## config.mk

```make
export PLATFORM = asap7
export DESIGN_NAME = mult_div_unit
export DESIGN_NICKNAME = d
export VERILOG_FILES = /design/src/rtl/mult_div_unit.sv
export SDC_FILE = /design/constraint.sdc
export NUM_CORES = 2
export LEC_CHECK = 0
export BUFFER_PORTS_ARGS = -buffer_cell BUFx3_ASAP7_75t_R
export CELL_PAD_IN_SITES_DETAIL_PLACEMENT = 1
export CELL_PAD_IN_SITES_GLOBAL_PLACEMENT = 2
export CORE_MARGIN = 1
export CORE_UTILIZATION = 44
export CORNER = WC
export DETAILED_ROUTE_END_ITERATION = 10
export GPL_TIMING_DRIVEN = 0
export PLACE_DENSITY_LB_ADDON = 0.1
export SLEW_MARGIN = 10
export SYNTH_ARGS = -nofsm -noshare
export SYNTH_HDL_FRONTEND = slang
export SYNTH_SLANG_ARGS = --single-unit
```

## constraint.sdc

```tcl
# times in ps, capacitances in fF
create_clock -name clk -period 2860 [get_ports clk]
set_input_delay 572 -clock clk [delete_from_list [all_inputs] [get_ports clk]]
set_output_delay 572 -clock clk [all_outputs]
set_load 2 [all_outputs]
```

## src/rtl/mult_div_unit.sv

```systemverilog
// -----------------------------------------------------------------------------
// mult_div_unit
//
// Multi-cycle multiply/divide unit for the execute stage. It owns the HI/LO
// register pair and runs one MIPS mult/multu/div/divu at a time with a fixed
// latency. mthi/mtlo write HI/LO directly with zero stall.
//
// Optional feature macro: MDU_DIV_EN
//   defined   : div/divu implemented.
//   undefined : no divider hardware; md_op 3/4 behave like "none".
//
// Parameters
//   MULT_CYCLES : busy cycles for mult/multu (1..15)
//   DIV_CYCLES  : busy cycles for div/divu   (1..15)
//
// Ports
//   clk        in   1   sole clock, rising edge
//   reset      in   1   asynchronous, active-low; clears all state
//   start      in   1   request this cycle
//   cancel     in   1   kill this cycle's request (overrides start)
//   md_op      in   3   0 none, 1 mult, 2 multu, 3 div, 4 divu,
//                       5 mthi, 6 mtlo, 7 reserved (none)
//   in1        in   32  rs operand (dividend, mthi/mtlo source)
//   in2        in   32  rt operand (divisor)
//   busy       out  1   registered; high while a mult/div is in flight
//   hi         out  32  HI register
//   lo         out  32  LO register
//   dbg_state  out  1   sequencer state (0 IDLE, 1 RUN) for observation
//
// Handshake: a request is accepted on a rising edge when
//   start & ~cancel & ~busy & (md_op is a supported operation).
// There is no queue; while busy is high start is ignored and the pipeline
// must stall. An accepted mult/div with latency N keeps busy high for exactly
// N cycles; HI/LO update on the same edge that busy falls, so the earliest
// following acceptance is one edge later.
// -----------------------------------------------------------------------------
module mult_div_unit #(
    parameter int MULT_CYCLES = 5,
    parameter int DIV_CYCLES  = 10
) (
    input  logic        clk,
    input  logic        reset,
    input  logic        start,
    input  logic        cancel,
    input  logic [2:0]  md_op,
    input  logic [31:0] in1,
    input  logic [31:0] in2,
    output logic        busy,
    output logic [31:0] hi,
    output logic [31:0] lo,
    output logic        dbg_state
);

    localparam logic [2:0] OP_MULT  = 3'd1;
    localparam logic [2:0] OP_MULTU = 3'd2;
    localparam logic [2:0] OP_MTHI  = 3'd5;
    localparam logic [2:0] OP_MTLO  = 3'd6;

    // Counter is loaded with latency-1; the completion edge is the one that
    // sees cnt == 0 while in RUN.
    localparam logic [3:0] MULT_LOAD = 4'(MULT_CYCLES - 1);

`ifdef MDU_DIV_EN
    localparam logic [2:0] OP_DIV   = 3'd3;
    localparam logic [2:0] OP_DIVU  = 3'd4;
    localparam logic [3:0] DIV_LOAD = 4'(DIV_CYCLES - 1);
`endif

    typedef enum logic {
        S_IDLE = 1'b0,
        S_RUN  = 1'b1
    } state_t;

    state_t      state_q, state_d;
    logic [3:0]  cnt_q,   cnt_d;
    logic [2:0]  op_q,    op_d;
    logic [31:0] a_q,     a_d;
    logic [31:0] b_q,     b_d;
    logic [31:0] hi_q,    hi_d;
    logic [31:0] lo_q,    lo_d;

    // -------------------------------------------------------------------------
    // Request decode
    // -------------------------------------------------------------------------
    logic req_ok;
    logic op_is_mul;
    logic op_is_div;
    logic op_is_mthi;
    logic op_is_mtlo;
    logic long_accept;
    logic [3:0] load_val;

    always_comb begin
        // busy is exactly "state is RUN", so IDLE doubles as ~busy here.
        req_ok     = start & ~cancel & (state_q == S_IDLE);
        op_is_mul  = (md_op == OP_MULT) | (md_op == OP_MULTU);
`ifdef MDU_DIV_EN
        op_is_div  = (md_op == OP_DIV) | (md_op == OP_DIVU);
        load_val   = op_is_div ? DIV_LOAD : MULT_LOAD;
`else
        op_is_div  = 1'b0;
        load_val   = MULT_LOAD;
`endif
        op_is_mthi = (md_op == OP_MTHI);
        op_is_mtlo = (md_op == OP_MTLO);
        long_accept = req_ok & (op_is_mul | op_is_div);
    end

    // -------------------------------------------------------------------------
    // Multiplier: operands are sign- or zero-extended to 64 bits; the low 64
    // bits of a 64x64 product are then correct for both signednesses.
    // -------------------------------------------------------------------------
    logic        mul_signed;
    logic [63:0] mul_a;
    logic [63:0] mul_b;
    logic [63:0] mul_p;

    always_comb begin
        mul_signed = (op_q == OP_MULT);
        mul_a      = {{32{mul_signed & a_q[31]}}, a_q};
        mul_b      = {{32{mul_signed & b_q[31]}}, b_q};
        mul_p      = mul_a * mul_b;
    end

`ifdef MDU_DIV_EN
    // -------------------------------------------------------------------------
    // Divider: unsigned divide of magnitudes, then sign fix-up. Quotient is
    // negated when operand signs differ (truncation toward zero); remainder
    // takes the dividend's sign. 0x8000_0000 / -1 falls out naturally:
    // |a| = 0x8000_0000, q = 0x8000_0000, negation wraps back to itself, r = 0.
    // -------------------------------------------------------------------------
    logic        div_signed;
    logic        a_neg;
    logic        b_neg;
    logic        div_by_zero;
    logic [31:0] a_mag;
    logic [31:0] b_mag;
    logic [31:0] b_safe;
    logic [31:0] q_mag;
    logic [31:0] r_mag;
    logic [31:0] quot;
    logic [31:0] rem;

    always_comb begin
        div_signed  = (op_q == OP_DIV);
        a_neg       = div_signed & a_q[31];
        b_neg       = div_signed & b_q[31];
        a_mag       = a_neg ? (32'd0 - a_q) : a_q;
        b_mag       = b_neg ? (32'd0 - b_q) : b_q;
        div_by_zero = (b_q == 32'd0);
        // Keep the divider free of a zero divisor; the result is discarded
        // in that case anyway.
        b_safe      = div_by_zero ? 32'd1 : b_mag;
        q_mag       = a_mag / b_safe;
        r_mag       = a_mag % b_safe;
        quot        = (a_neg ^ b_neg) ? (32'd0 - q_mag) : q_mag;
        rem         = a_neg ? (32'd0 - r_mag) : r_mag;
    end
`endif

    // -------------------------------------------------------------------------
    // State register
    // -------------------------------------------------------------------------
    always_ff @(posedge clk or negedge reset) begin
        if (!reset) begin
            state_q <= S_IDLE;
            cnt_q   <= 4'd0;
            op_q    <= 3'd0;
            a_q     <= 32'd0;
            b_q     <= 32'd0;
            hi_q    <= 32'd0;
            lo_q    <= 32'd0;
        end else begin
            state_q <= state_d;
            cnt_q   <= cnt_d;
            op_q    <= op_d;
            a_q     <= a_d;
            b_q     <= b_d;
            hi_q    <= hi_d;
            lo_q    <= lo_d;
        end
    end

    // -------------------------------------------------------------------------
    // Next-state logic: sequencing, counter and operand latch
    // -------------------------------------------------------------------------
    always_comb begin
        state_d = state_q;
        cnt_d   = cnt_q;
        op_d    = op_q;
        a_d     = a_q;
        b_d     = b_q;
        case (state_q)
            S_IDLE: begin
                if (long_accept) begin
                    state_d = S_RUN;
                    cnt_d   = load_val;
                    op_d    = md_op;
                    a_d     = in1;
                    b_d     = in2;
                end
            end
            S_RUN: begin
                if (cnt_q != 4'd0) begin
                    cnt_d = cnt_q - 4'd1;
                end else begin
                    state_d = S_IDLE;
                end
            end
            default: begin
                state_d = S_IDLE;
            end
        endcase
    end

    // -------------------------------------------------------------------------
    // Output logic: HI/LO writes and status
    // -------------------------------------------------------------------------
    always_comb begin
        hi_d = hi_q;
        lo_d = lo_q;
        if (state_q == S_IDLE) begin
            if (req_ok & op_is_mthi) hi_d = in1;
            if (req_ok & op_is_mtlo) lo_d = in1;
        end else if (cnt_q == 4'd0) begin
            // Completion edge: result comes only from the latched operands.
            case (op_q)
                OP_MULT, OP_MULTU: begin
                    hi_d = mul_p[63:32];
                    lo_d = mul_p[31:0];
                end
`ifdef MDU_DIV_EN
                OP_DIV, OP_DIVU: begin
                    // Divide by zero still costs the full latency but leaves
                    // HI/LO untouched.
                    if (!div_by_zero) begin
                        hi_d = rem;
                        lo_d = quot;
                    end
                end
`endif
                default: begin
                end
            endcase
        end
    end

    assign busy      = (state_q == S_RUN);
    assign dbg_state = state_q;
    assign hi        = hi_q;
    assign lo        = lo_q;

endmodule

```

==> results.txt <==
worst rel slew slack: 13.7%
Worst path most repeated cell: FAx1
TNS Setup: 0 ps
DRT antenna net count: 0
Critical Path Sink Type: register
cell area after synthesis: 639 um^2
RSZ-0062 raised after global routing: false
worst hold stages: 1
CTS tree: done
fin util: 47.0%
Period minus WS final: 2140 ps
Die Y: 40.1 um
FF-to-FF setup slack: 720 ps
crit path launch type: register
routed wire length: 22.1 mm
CP Max Fanout: 10
Hold Path Sink: lo[22]
Synth-to-Final Area Change: 5.82%
top post-synthesis cells by area: FAx1 (33%), NOR2x1 (15%), INVx1 (13%), DFFASRHQNx1 (8.1%), XNOR2x2 (6.3%)
hold buffers post-CTS: 0
min-delay worst type: register to register
sequential element share of the synthesized area: 8.07%
post-CTS setup buffer count: 0
area of the core: 1440 um^2
Slew Viols, Final: 0
vias: 48400
largest net degree at the start of global routing: 52
vias in the first global route: 45200
Global Route Usage Sum: 16.6%
cell taking the most area after synthesis: FAx1
status: finished, final reports clean
std cell rows: 140
Sink Count: 136
Longest Clk Path Bufs: 2
CP max stage delay: 175 ps
f_max: 467 MHz
Final Hold Vio Count: 0
MaxCap Viol Count: 0
Yosys warning count: 1
Port Buffers: 136
post-detail-place hpwl: 18.8 mm
Skew-Pair Late Insertion Delay: 116 ps
I/O pins: 137
post-synthesis instance total: 5954
DR iter-0 viols: 1176
Slew @ Worst Pin: 276 ps
Resized Gates After CTS: 0
dominant synthesized flop cell: DFFASRHQNx1
synthesized area per cell: 0.107 um^2
Congestion Overflow GR: 0
slowest CP cell: FAx1
# H-tree levels: 4
r2r startpoint: a_q[31]
root buffer cell: BUFx8
Worst R2R Path Depth: 30
fraction of layout cells with a size suffix above 1: 23.9%
Yosys cell types: 44
Post-synth ARST share: 100%
drt drc: 0
final setup vio count: 0
Worst-path clk slew: 19 ps
Critical R2R Capture: hi[26]
first-pass GRT wire length: 31.2 mm
Hold Startpoint: lo[22]
per-cell routed wire length: 3.35 um
Initial Util: 44.4%
drt pass-1 iters: 7
Via density: 7.31
Required @ worst endpoint: 2937 ps
most instantiated cells after synthesis: INVx1 (1870), NOR2x1 (1067), FAx1 (1018)
die area: 1610 um^2
area share of the largest cell type after synthesis: 32.5%
Clock Skew: 9.47 ps
Antenna Cells: 0
TritonCTS Buffers: 17
post-synthesis register bit count: 136
chip width: 40.1 um
crit path DAT: 2217 ps
fin nets: 7345
Tcrit/Tclk final: 74.8%
CP Class: register to register
most frequent cell after synthesis: INVx1
RePlAce Congestion: 0.656
per-stage QoR:
step                      setup WS, ps  cell area, um^2  hold WS, ps  std cells
final                              720              676         84.2       6618
after global routing               689              676         86.1       6618
after CTS                          783              675         84.9       6614
after detailed placement           785              669         84.6       6584
after global placement             788              667         84.1       6576
after floorplan                   1135              644         79.0       6089
layer usage:
metal / vias up / track usage (%) / routed length [um]
M6: 2 / 0.190 / 33
M5: 8 / 2.44 / 559
M3: 3375 / 34.9 / 11100
M7: - / 0 / 3
M4: 289 / 4.80 / 2740
M1: 14900 / - / -
M2: 29800 / 38.6 / 7690
worst max path at each step:
stage,startpoint,endpoint,slack [ps],cells past startpoint
after CTS,a_q[31],hi[26],783,30
final,a_q[31],hi[26],720,30
after detailed placement,a_q[31],hi[26],785,30
after global routing,a_q[31],hi[30],689,30
after global placement,a_q[31],hi[26],788,30
after floorplan,a_q[1],hi[26],1135,34
critical path, delay by kind of cell, from the launching register on:
family,cells,cell delay (ps)
buf+inv,9,501
flops,1,81
fa+ha+maj,7,829
compound gates,5,184
xor+xnor,4,267
simple gates,5,218
cell type report:
type	count	area, um^2
tie	136	5.95
fill	10600	763
buffer	331	24.5
inverter	1872	81.9
multi-input combinational	3614	481
clock inverter	8	0.787
clock buffer	22	6.04
timing repair buffer	148	14.2
sequential	136	51.6
tap	351	10.2
flip-flops by register name, indices dropped and copies added (netlist names):
register,flops
a_q,32
b_q,32
hi,32
lo,32
cnt_q,4
op_q,3
busy,1
logic make-up after synthesis:
family	count (synthesis)	share of synthesized area [%]
DFF	136	8.07
and+or+nand+nor	1652	22.8
AOI/OAI and AO/OA	400	6.74
buffers and inverters	2203	16.7
adders and majority gates	1138	35.0
xor gates and xnor gates	424	10.7
other	1	0.00685
placed cells by master, fill, tap and decap left out, types with 5 or more instances in the layout:
cell / n
BUFx3: 145
AND3x1: 52
OR3x1: 66
XOR2x2: 155
OR2x2: 220
INVx1: 1868
AOI21x1: 32
OA22x2: 6
OA21x2: 76
OAI22x1: 5
DFFASRHQNx1: 136
OA211x2: 56
OR4x1: 16
XNOR2x1: 18
TIEHIx1: 136
AOI211x1: 9
BUFx16f: 16
NOR2x1: 1067
MAJx2: 120
OAI21x1: 38
XNOR2x2: 251
AND2x2: 90
FAx1: 1018
AND4x1: 10
NAND2x1: 116
BUFx2: 325
AO21x1: 156
NAND3x1: 6
Power is not shown: default switching activity piles up to over one toggle a cycle in this logic, so the estimate is an artifact.
